<file path="src/rtl/fb_pattern_writer.sv">
// Framebuffer pattern generator: walks the frame in raster order on a start pulse
// and issues (address, colour) write requests under a ready/stall handshake.
module fb_pattern_writer #(
  parameter int H_RES      = 640,
  parameter int V_RES      = 480,
  parameter int COLOR_W    = 6,
  parameter int ADDR_W     = 20,
  parameter int BAR_LOG2   = 6,
  parameter int CHECK_LOG2 = 5
) (
  input  logic               clk,
  input  logic               rst_n,
  input  logic               start,
  input  logic [1:0]         mode,
  input  logic [COLOR_W-1:0] color_a,
  input  logic [COLOR_W-1:0] color_b,
  input  logic [10:0]        px,
  input  logic [10:0]        py,
  input  logic               fb_ready,
  output logic               fb_we,
  output logic [ADDR_W-1:0]  fb_addr,
  output logic [COLOR_W-1:0] fb_data,
  output logic               busy,
  output logic               done
);

  typedef enum logic [1:0] {
    IDLE = 2'd0,
    RUN  = 2'd1,
    FIN  = 2'd2
  } state_t;

  localparam logic [1:0]  MODE_SOLID = 2'd0;
  localparam logic [1:0]  MODE_BARS  = 2'd1;
  localparam logic [1:0]  MODE_CHECK = 2'd2;
  localparam logic [1:0]  MODE_PIXEL = 2'd3;
  localparam logic [10:0] X_LAST     = 11'(H_RES - 1);
  localparam logic [10:0] Y_LAST     = 11'(V_RES - 1);

  state_t              state, state_d;
  logic [10:0]         x, x_d;
  logic [10:0]         y, y_d;
  logic [1:0]          mode_q, mode_d;
  logic [COLOR_W-1:0]  color_a_q, color_a_d;
  logic [COLOR_W-1:0]  color_b_q, color_b_d;
  logic [10:0]         px_q, px_d;
  logic [10:0]         py_q, py_d;
  logic                fb_we_d;
  logic [ADDR_W-1:0]   fb_addr_d;
  logic [COLOR_W-1:0]  fb_data_d;
  logic                busy_d;
  logic                done_d;
  logic                accept;
  logic                last_pixel;

  function automatic logic [COLOR_W-1:0] pattern_color(
    input logic [1:0]         m,
    input logic [10:0]        cx,
    input logic [10:0]        cy,
    input logic [COLOR_W-1:0] ca,
    input logic [COLOR_W-1:0] cb
  );
    logic pick_b;
    pick_b = 1'b0;
    case (m)
      MODE_BARS:  pick_b = cx[BAR_LOG2];
      MODE_CHECK: pick_b = cx[CHECK_LOG2] ^ cy[CHECK_LOG2];
      default:    pick_b = 1'b0;
    endcase
    return pick_b ? cb : ca;
  endfunction

  // Single multiply used only once per frame, when a single-pixel request is latched.
  function automatic logic [ADDR_W-1:0] pixel_addr(
    input logic [10:0] cx,
    input logic [10:0] cy
  );
    logic [31:0] full;
    full = 32'(cy) * 32'(H_RES) + 32'(cx);
    return full[ADDR_W-1:0];
  endfunction

  function automatic logic pixel_in_frame(
    input logic [10:0] cx,
    input logic [10:0] cy
  );
    return (32'(cx) < 32'(H_RES)) && (32'(cy) < 32'(V_RES));
  endfunction

  assign accept     = fb_we & fb_ready;
  assign last_pixel = (mode_q == MODE_PIXEL) || ((x == X_LAST) && (y == Y_LAST));

  always_comb begin
    state_d   = state;
    x_d       = x;
    y_d       = y;
    mode_d    = mode_q;
    color_a_d = color_a_q;
    color_b_d = color_b_q;
    px_d      = px_q;
    py_d      = py_q;
    fb_we_d   = fb_we;
    fb_addr_d = fb_addr;
    fb_data_d = fb_data;
    busy_d    = busy;
    done_d    = 1'b0;

    case (state)
      IDLE: begin
        if (start) begin
          state_d   = RUN;
          mode_d    = mode;
          color_a_d = color_a;
          color_b_d = color_b;
          px_d      = px;
          py_d      = py;
          x_d       = 11'd0;
          y_d       = 11'd0;
          busy_d    = 1'b1;
          if (mode == MODE_PIXEL) begin
            fb_we_d   = pixel_in_frame(px, py);
            fb_addr_d = pixel_addr(px, py);
          end else begin
            fb_we_d   = 1'b1;
            fb_addr_d = '0;
          end
          fb_data_d = pattern_color(mode, 11'd0, 11'd0, color_a, color_b);
        end
      end

      RUN: begin
        if (!fb_we) begin
          // Only reachable for an out-of-frame single pixel: nothing to write.
          state_d = FIN;
          busy_d  = 1'b0;
          done_d  = 1'b1;
        end else if (accept) begin
          if (last_pixel) begin
            state_d = FIN;
            fb_we_d = 1'b0;
            busy_d  = 1'b0;
            done_d  = 1'b1;
          end else begin
            if (x == X_LAST) begin
              x_d = 11'd0;
              y_d = y + 11'd1;
            end else begin
              x_d = x + 11'd1;
            end
            fb_addr_d = fb_addr + ADDR_W'(1);
            fb_data_d = pattern_color(mode_q, x_d, y_d, color_a_q, color_b_q);
          end
        end
      end

      FIN: begin
        state_d = IDLE;
        x_d     = 11'd0;
        y_d     = 11'd0;
      end

      default: begin
        state_d = IDLE;
      end
    endcase
  end

  // State and output registers.
  always_ff @(posedge clk or negedge rst_n) begin
    if (!rst_n) begin
      state     <= IDLE;
      x         <= 11'd0;
      y         <= 11'd0;
      mode_q    <= MODE_SOLID;
      color_a_q <= '0;
      color_b_q <= '0;
      px_q      <= 11'd0;
      py_q      <= 11'd0;
      fb_we     <= 1'b0;
      fb_addr   <= '0;
      fb_data   <= '0;
      busy      <= 1'b0;
      done      <= 1'b0;
    end else begin
      state     <= state_d;
      x         <= x_d;
      y         <= y_d;
      mode_q    <= mode_d;
      color_a_q <= color_a_d;
      color_b_q <= color_b_d;
      px_q      <= px_d;
      py_q      <= py_d;
      fb_we     <= fb_we_d;
      fb_addr   <= fb_addr_d;
      fb_data   <= fb_data_d;
      busy      <= busy_d;
      done      <= done_d;
    end
  end

endmodule

</file>
<file path="config.mk">
export PLATFORM = asap7
export DESIGN_NAME = fb_pattern_writer
export DESIGN_NICKNAME = d
export VERILOG_FILES = /design/src/rtl/fb_pattern_writer.sv
export SDC_FILE = /design/constraint.sdc
export NUM_CORES = 1
export LEC_CHECK = 0
export BUFFER_PORTS_ARGS = -buffer_cell BUFx2_ASAP7_75t_R
export CAP_MARGIN = 20
export CORE_MARGIN = 0.75
export CORE_UTILIZATION = 64
export CORNER = WC
export DETAILED_ROUTE_END_ITERATION = 10
export GPL_TIMING_DRIVEN = 0
export PLACE_DENSITY_LB_ADDON = 0.12
export SLEW_MARGIN = 40
export SYNTH_ARGS = -nofsm -noshare
export SYNTH_HDL_FRONTEND = slang
export SYNTH_SLANG_ARGS = --single-unit
export TNS_END_PERCENT = 10
</file>
<file path="constraint.sdc">
# times in ps, capacitances in fF
create_clock -name clk -period 1820 [get_ports clk]
set_input_delay 364 -clock clk [delete_from_list [all_inputs] [get_ports clk]]
set_output_delay 364 -clock clk [all_outputs]
set_load 1 [all_outputs]
</file>
==> results of run 1 <==
==> how the worst max path moves through the flow <==
stage | from | to | slack (ps)
global route | py[5] | fb_addr[19]$_DFFE_PN0P_ | 865
global placement | py[5] | fb_addr[19]$_DFFE_PN0P_ | 777
CTS | py[5] | fb_addr[19]$_DFFE_PN0P_ | 878
floorplan | py[5] | fb_addr[19]$_DFFE_PN0P_ | 834
detailed placement | py[5] | fb_addr[19]$_DFFE_PN0P_ | 775
finish | py[5] | fb_addr[19]$_DFFE_PN0P_ | 875
==> sequential cells by signal (all words and copies together) (netlist names) <==
name and cells:
color_a_q 6, done 1, fb_we 1, busy 1
mode_q 2, fb_addr 20, x 11, fb_data 6
state 2, y 11, color_b_q 6
==> placed cells by master (no fill, tap or decap), types with 7 or more instances in the layout <==
cell / instances
AO32x1: 15
OR3x1: 25
AND2x2: 34
AO22x1: 16
AND3x1: 26
TIEHIx1: 67
OR2x2: 7
DFFASRHQNx1: 67
BUFx2: 103
OR5x1: 7
OR4x1: 11
OAI21x1: 29
AO21x1: 54
OA21x2: 25
XOR2x2: 10
INVx1: 70
NAND2x1: 30
XNOR2x2: 22
NOR2x1: 27
==> layout make-up <==
cell class,count,area share (%)
multi-input cells,381,49.1
flip-flops and latches,67,30.3
repair buffers,65,6.23
inverters,70,3.65
tie cells,67,3.50
plain buffers,32,2.78
well taps,78,2.71
clock buffers,12,1.48
clock inverters,3,0.278
==> metrics by stage <==
step	hold slack [ps]	cell area [um^2]	util [%]	std cells
detailed placement	82.3	82.3	73.9	760
global placement	80.5	81.7	73.3	758
CTS	81.0	83.8	75.2	775
finish	80.2	83.8	75.2	775
global route	83.1	83.8	75.2	775
floorplan	78.7	74.8	-	617
==> cell families (layout without fill, tap and decap cells) <==
| group | after synthesis | after routing | share of synthesized area (%) |
|---|---|---|---|
| other cells | 1 | 67 | 0.0608 |
| buf+inv | 102 | 182 | 7.50 |
| compound gates | 160 | 160 | 24.7 |
| simple gates | 182 | 182 | 23.6 |
| flops | 67 | 67 | 35.3 |
| xor+xnor | 32 | 32 | 7.13 |
| fa+ha+maj | 7 | 7 | 1.68 |
==> power by group <==
| part | leakage (nW) | internal, mW | switching, mW |
|---|---|---|---|
| combinational | 647 | 0.0424 | 0.0445 |
| clock | 23.8 | 0.00951 | 0.0119 |
| sequential | 139 | 0.0444 | 0.0106 |
==> per-layer routing <==
metal	GRT usage (%)	share of wire (%)
M3	26.0	53
M4	1.70	9.4
M6	0	0
M5	3.56	2.6
M7	0	0
M2	26.4	35
==> results.toml, run 1 <==
[route]
vias = 5568
ant_nets = 0
routed-wl-m3_um = 742
wl_m4_um = 132
m2_length_um = 491
drtIter0Drc = 108
avgRoutedWirePerCell_um = 1.81
wirelength_um = 1410
drt_pass1_iterations = 4
vias_per_cell = 7.18
drc_errors = 0

[die]
die_w_um = 12.1
ios = 69
initial_core_util_pct = 64.5
placementRows = 39
fp.dieArea_um2 = 146
core-area_um2 = 111
die_height_um = 12.1

[clocking]
cts.clk_slew.worst_paths_ps = 55
cts_buffers = 9
htree_levels = 3
cts-resized-gates = 0
insertion_delay_ps = 98
cts_tree = "done"
hold_buffers = 0
cts_buffer_depth = 2
clock_sinks = 67
cts_setup_buffers = 0
root_buffer = "BUFx2"

[min_path]
hp-start = "color_a_q[5]$_DFFE_PN0P_"
min_delay_path_depth = 1
min_to = "color_a_q[5]$_DFFE_PN0P_"
hp-class = "reg2reg"

[setup_path]
r2r-end = "fb_addr[18]$_DFFE_PN0P_"
ff2ff_path_depth = 9
worstSetupEndpointType = "register"
cpPeakStageDelay_ps = 133
reg2reg_slack_ps = 1075
path_cells = "BUFx2 -> AND2x2 -> FAx1 -> INVx1 -> AND5x1 -> AOI211x1 -> AND3x1 -> OR5x1 -> AO21x1 -> XNOR2x2 -> AO221x1"
start_kind = "input port"
critPathRequiredTime_ps = 1885
cpMaxStageDelayCell = "FAx1"
critPathKind = "in2reg"
r2r-start = "fb_addr[0]$_DFFE_PN0P_"
path_depth = 11
crit_buf_inv = 2
critPathTopFamily = "simple AND/OR/NAND/NOR gates"
cp.arrival_ps = 1010
crit_path_max_fanout = 9

[timing]
min_period_ps = 945
slew_viol_final = 0
rsz0062_at_grt = "no"
finalClockSkew_ps = 10.6
worst-slew-pin-transition_ps = 154
layout_setup_ws_ps = 875
fin_setup_tns_ps = 0
max-slew-margin-rel_pct = 52.0
hold_violations = 0
max_freq_mhz = 1060
finalSetupViolCount = 0
fin_crit_sh_pct = 51.9

[synthesis]
synth-seq-area-share_pct = 35.3
syn_inst = 551
synth_area_um2 = 71.9
postSynthAreaPerCell_um2 = 0.131
yosys_warnings = 1
synth-seq-cells = 67
post-synth-top-count-cell = "INVx1"
synth.distinct_cells = 34
synth_area_leaders = "DFFASRHQNx1 35%, AO21x1 6.6%, XNOR2x2 4.9%"
async_flop_share_pct = 100
synth_top_area_cell = "DFFASRHQNx1"
synth_top_area_share_pct = 35.3
synth_common_cells = "70 x INVx1, 67 x DFFASRHQNx1, 54 x AO21x1"
yosys_most_used_dff = "DFFASRHQNx1"

[finish]
multi_input_area_um2 = 41.1
nFillCells = 625
ff_latch_area_um2 = 25.4
diodes = 0
area_delta_synth_final_pct = 16.5
final_nets = 737
drive_gt1_share_pct = 31.6

[grt]
grt_max_degree = 28
grt_pass1_vias = 5230
track_usage_pct = 11.9
grt_pass1_wl_um = 2330
overflow = 0

[pwr]
p_leak_nw = 810
p_per_area_nw_per_um2 = 1960
power_uw = 164
ir_drop_v = 0.00122

[job]
maxCapViolCount = 0

[placement]
place_ws_ps = 775
io_buffers = 63
place_congestion = 0.564
hpwl_um = 1080

[run_status]
status = "finished, final reports clean"
(Power assumes the default switching activity.)
==> run 2: changes to the inputs <==
--- a/config.mk
+++ b/config.mk
@@ -5,10 +5,11 @@
 export SDC_FILE = /design/constraint.sdc
 export NUM_CORES = 1
 export LEC_CHECK = 0
+export ABC_AREA = 1
 export BUFFER_PORTS_ARGS = -buffer_cell BUFx2_ASAP7_75t_R
 export CAP_MARGIN = 20
 export CORE_MARGIN = 0.75
-export CORE_UTILIZATION = 64
+export CORE_UTILIZATION = 60
 export CORNER = WC
 export DETAILED_ROUTE_END_ITERATION = 10
 export GPL_TIMING_DRIVEN = 0
==> constraint.sdc (replaced) <==
# times in ps, capacitances in fF
create_clock -name clk -period 910 [get_ports clk]
set_input_delay 182 -clock clk [delete_from_list [all_inputs] [get_ports clk]]
set_output_delay 182 -clock clk [all_outputs]
set_load 1 [all_outputs]
==> results.toml, run 2 <==
[run_status]
status = "finished, final reports clean"

[synthesis]
synth.distinct_cells = 42
synth-seq-area-share_pct = 31.1
yosys_most_used_dff = "DFFASRHQNx1"
synth_area_um2 = 81.5
synth_top_area_cell = "DFFASRHQNx1"
synth-seq-cells = 67
postSynthAreaPerCell_um2 = 0.127
async_flop_share_pct = 100
synth_top_area_share_pct = 31.1
synth_common_cells = "96 x INVx1, 87 x NOR2x1, 70 x NAND2x1"
yosys_warnings = 1
synth_area_leaders = "DFFASRHQNx1 31%, NOR2x1 9.3%, NAND2x1 7.5%"
syn_inst = 642
post-synth-top-count-cell = "INVx1"

[grt]
overflow = 0
grt_max_degree = 30
track_usage_pct = 11.3
grt_pass1_vias = 5697
grt_pass1_wl_um = 2570

[clocking]
cts_setup_buffers = 0
insertion_delay_ps = 95
hold_buffers = 0
htree_levels = 3
cts.clk_slew.worst_paths_ps = 36
cts_buffer_depth = 2
root_buffer = "BUFx4"
cts-resized-gates = 0
clock_sinks = 67
cts_tree = "done"
cts_buffers = 9

[setup_path]
r2r-start = "x[9]$_DFFE_PN0P_"
cpMaxStageDelayCell = "FAx1"
cp.arrival_ps = 790
start_kind = "input port"
critPathRequiredTime_ps = 975
cpPeakStageDelay_ps = 146
path_cells = "BUFx2 -> INVx1 -> FAx1 -> INVx1 -> AOI21x1 -> AOI21x1 -> XOR2x1 -> INVx2 -> NAND3x2 -> NOR2x2 -> NOR2x1 -> OAI21x1 -> AOI21x1"
r2r-end = "fb_data[2]$_DFFE_PN0P_"
worstSetupEndpointType = "register"
critPathKind = "in2reg"
crit_buf_inv = 4
ff2ff_path_depth = 12
critPathTopFamily = "buffers and inverters"
crit_path_max_fanout = 6
reg2reg_slack_ps = 326
crit_top_cell = "AOI21x1"

[placement]
placed_area_um2 = 92.3
hpwl_um = 1240
place_ws_ps = 79.0
io_buffers = 64
place_congestion = 0.563

[die]
die_height_um = 13.2
die_w_um = 13.2
ios = 69
placementRows = 42
initial_core_util_pct = 61.9
fp.dieArea_um2 = 173
core-area_um2 = 132

[route]
drtIter0Drc = 97
drc_errors = 0
avgRoutedWirePerCell_um = 1.76
drt_pass1_iterations = 2
vias_per_cell = 6.64
wirelength_um = 1540
vias = 5815
ant_nets = 0

[finish]
nFillCells = 748
diodes = 0
largestRegisters = "fb_addr (20), x (11), y (11)"
largest_reg_flops = 20
area_delta_synth_final_pct = 15.7
final_common_cell = "INVx1"
final_cell_mix = "96 x INVx1, 87 x NOR2x1, 74 x BUFx2, 70 x NAND2x1"
fin_area_um2 = 94.3
top_register = "fb_addr"
drive_gt1_share_pct = 24.7
final_nets = 831

[timing]
fin_setup_tns_ps = 0
layout_setup_ws_ps = 185
slew_viol_final = 0
fin_crit_sh_pct = 79.7
holdWs_ps = 82.7
worst-slew-pin-transition_ps = 163
max-slew-margin-rel_pct = 48.9
max_freq_mhz = 1380
finalClockSkew_ps = 7.16
finalSetupViolCount = 0
hold_violations = 0
min_period_ps = 725
rsz0062_at_grt = "no"

[job]
maxCapViolCount = 0

[pwr]
switchingPower_uw = 169
seqPwrFrac_pct = 30.8
internal_power_uw = 198
p_leak_nw = 913
power.share.combinational_pct = 54.9
ir_drop_v = 0.00150
p_per_area_nw_per_um2 = 3890
clkPwrFrac_pct = 14.3
p_sw_share_pct = 45.9

[min_path]
hp-class = "reg2reg"
hp-start = "busy$_DFFE_PN0P_"
min_delay_path_depth = 1
min_to = "busy$_DFFE_PN0P_"
## run 2: kinds of logic after synthesis
group,share of synthesized area [%]
AO/OA/AOI/OAI,23.5
AND/OR/NAND/NOR,30.0
other,0.0536
XOR/XNOR,5.95
adder cells (fa/ha/maj),1.16
flip-flops,31.1
buffers and inverters,8.24
## run 2: power by group through the flow
stage / registers, mW / clock network (mW) / logic, mW
final: 0.113 / 0.0524 / 0.202
after global routing: 0.115 / 0.0552 / 0.213
after CTS: 0.113 / 0.0528 / 0.202
after detailed placement: 0.115 / 0 / 0.202
after global placement: 0.114 / 0 / 0.198
after floorplan: 0.112 / 0 / 0.162
## run 2: cell type report
class,count,area (um^2),area share (%)
sequential,67,25.4,26.9
clock buffer,11,1.33,1.41
buffer,18,2.06,2.18
tap,84,2.45,2.60
multi-input combinational,453,49.4,52.3
inverter,103,4.67,4.95
clock inverter,5,0.714,0.757
timing repair buffer,68,5.41,5.73
tie,67,2.93,3.11
## run 2: metrics by stage
step	power, mW	utilization, %	instances
finish	0.367	71.7	876
global route	0.383	71.7	876
CTS	0.368	71.7	876
detailed placement	0.316	70.1	860
global placement	0.312	69.5	856
floorplan	0.274	-	708
## run 2: how the worst max path moves through the flow
stage | startpoint | endpoint | slack [ps] | cells after the start
2_1_floorplan | py[5] | fb_addr[16]$_DFFE_PN0P_ | 181 | 13
3_3_place_gp | py[6] | fb_addr[16]$_DFFE_PN0P_ | 94 | 13
3_5_place_dp | py[6] | fb_addr[16]$_DFFE_PN0P_ | 79 | 13
4_1_cts | py[6] | fb_addr[16]$_DFFE_PN0P_ | 182 | 13
5_1_grt | py[6] | fb_addr[16]$_DFFE_PN0P_ | 146 | 13
6_report | py[6] | fb_addr[16]$_DFFE_PN0P_ | 185 | 13
## run 2: layer usage
metal | part of all wire (%) | global-route usage, % | wire [um]
M2 | 37 | 25.8 | 573
M3 | 51 | 23.7 | 786
M4 | 9.7 | 2.92 | 149
M5 | 1.9 | 2.58 | 30
M6 | 0 | 0 | 0
M7 | 0 | 0 | 0
## run 2: worst reg2reg max path, delay by kind of cell, from the launching register on
kind | cells | stage delay (ps)
AND/OR/NAND/NOR | 5 | 216
AO/OA/AOI/OAI | 3 | 77
flip-flops | 1 | 120
buffers and inverters | 4 | 142
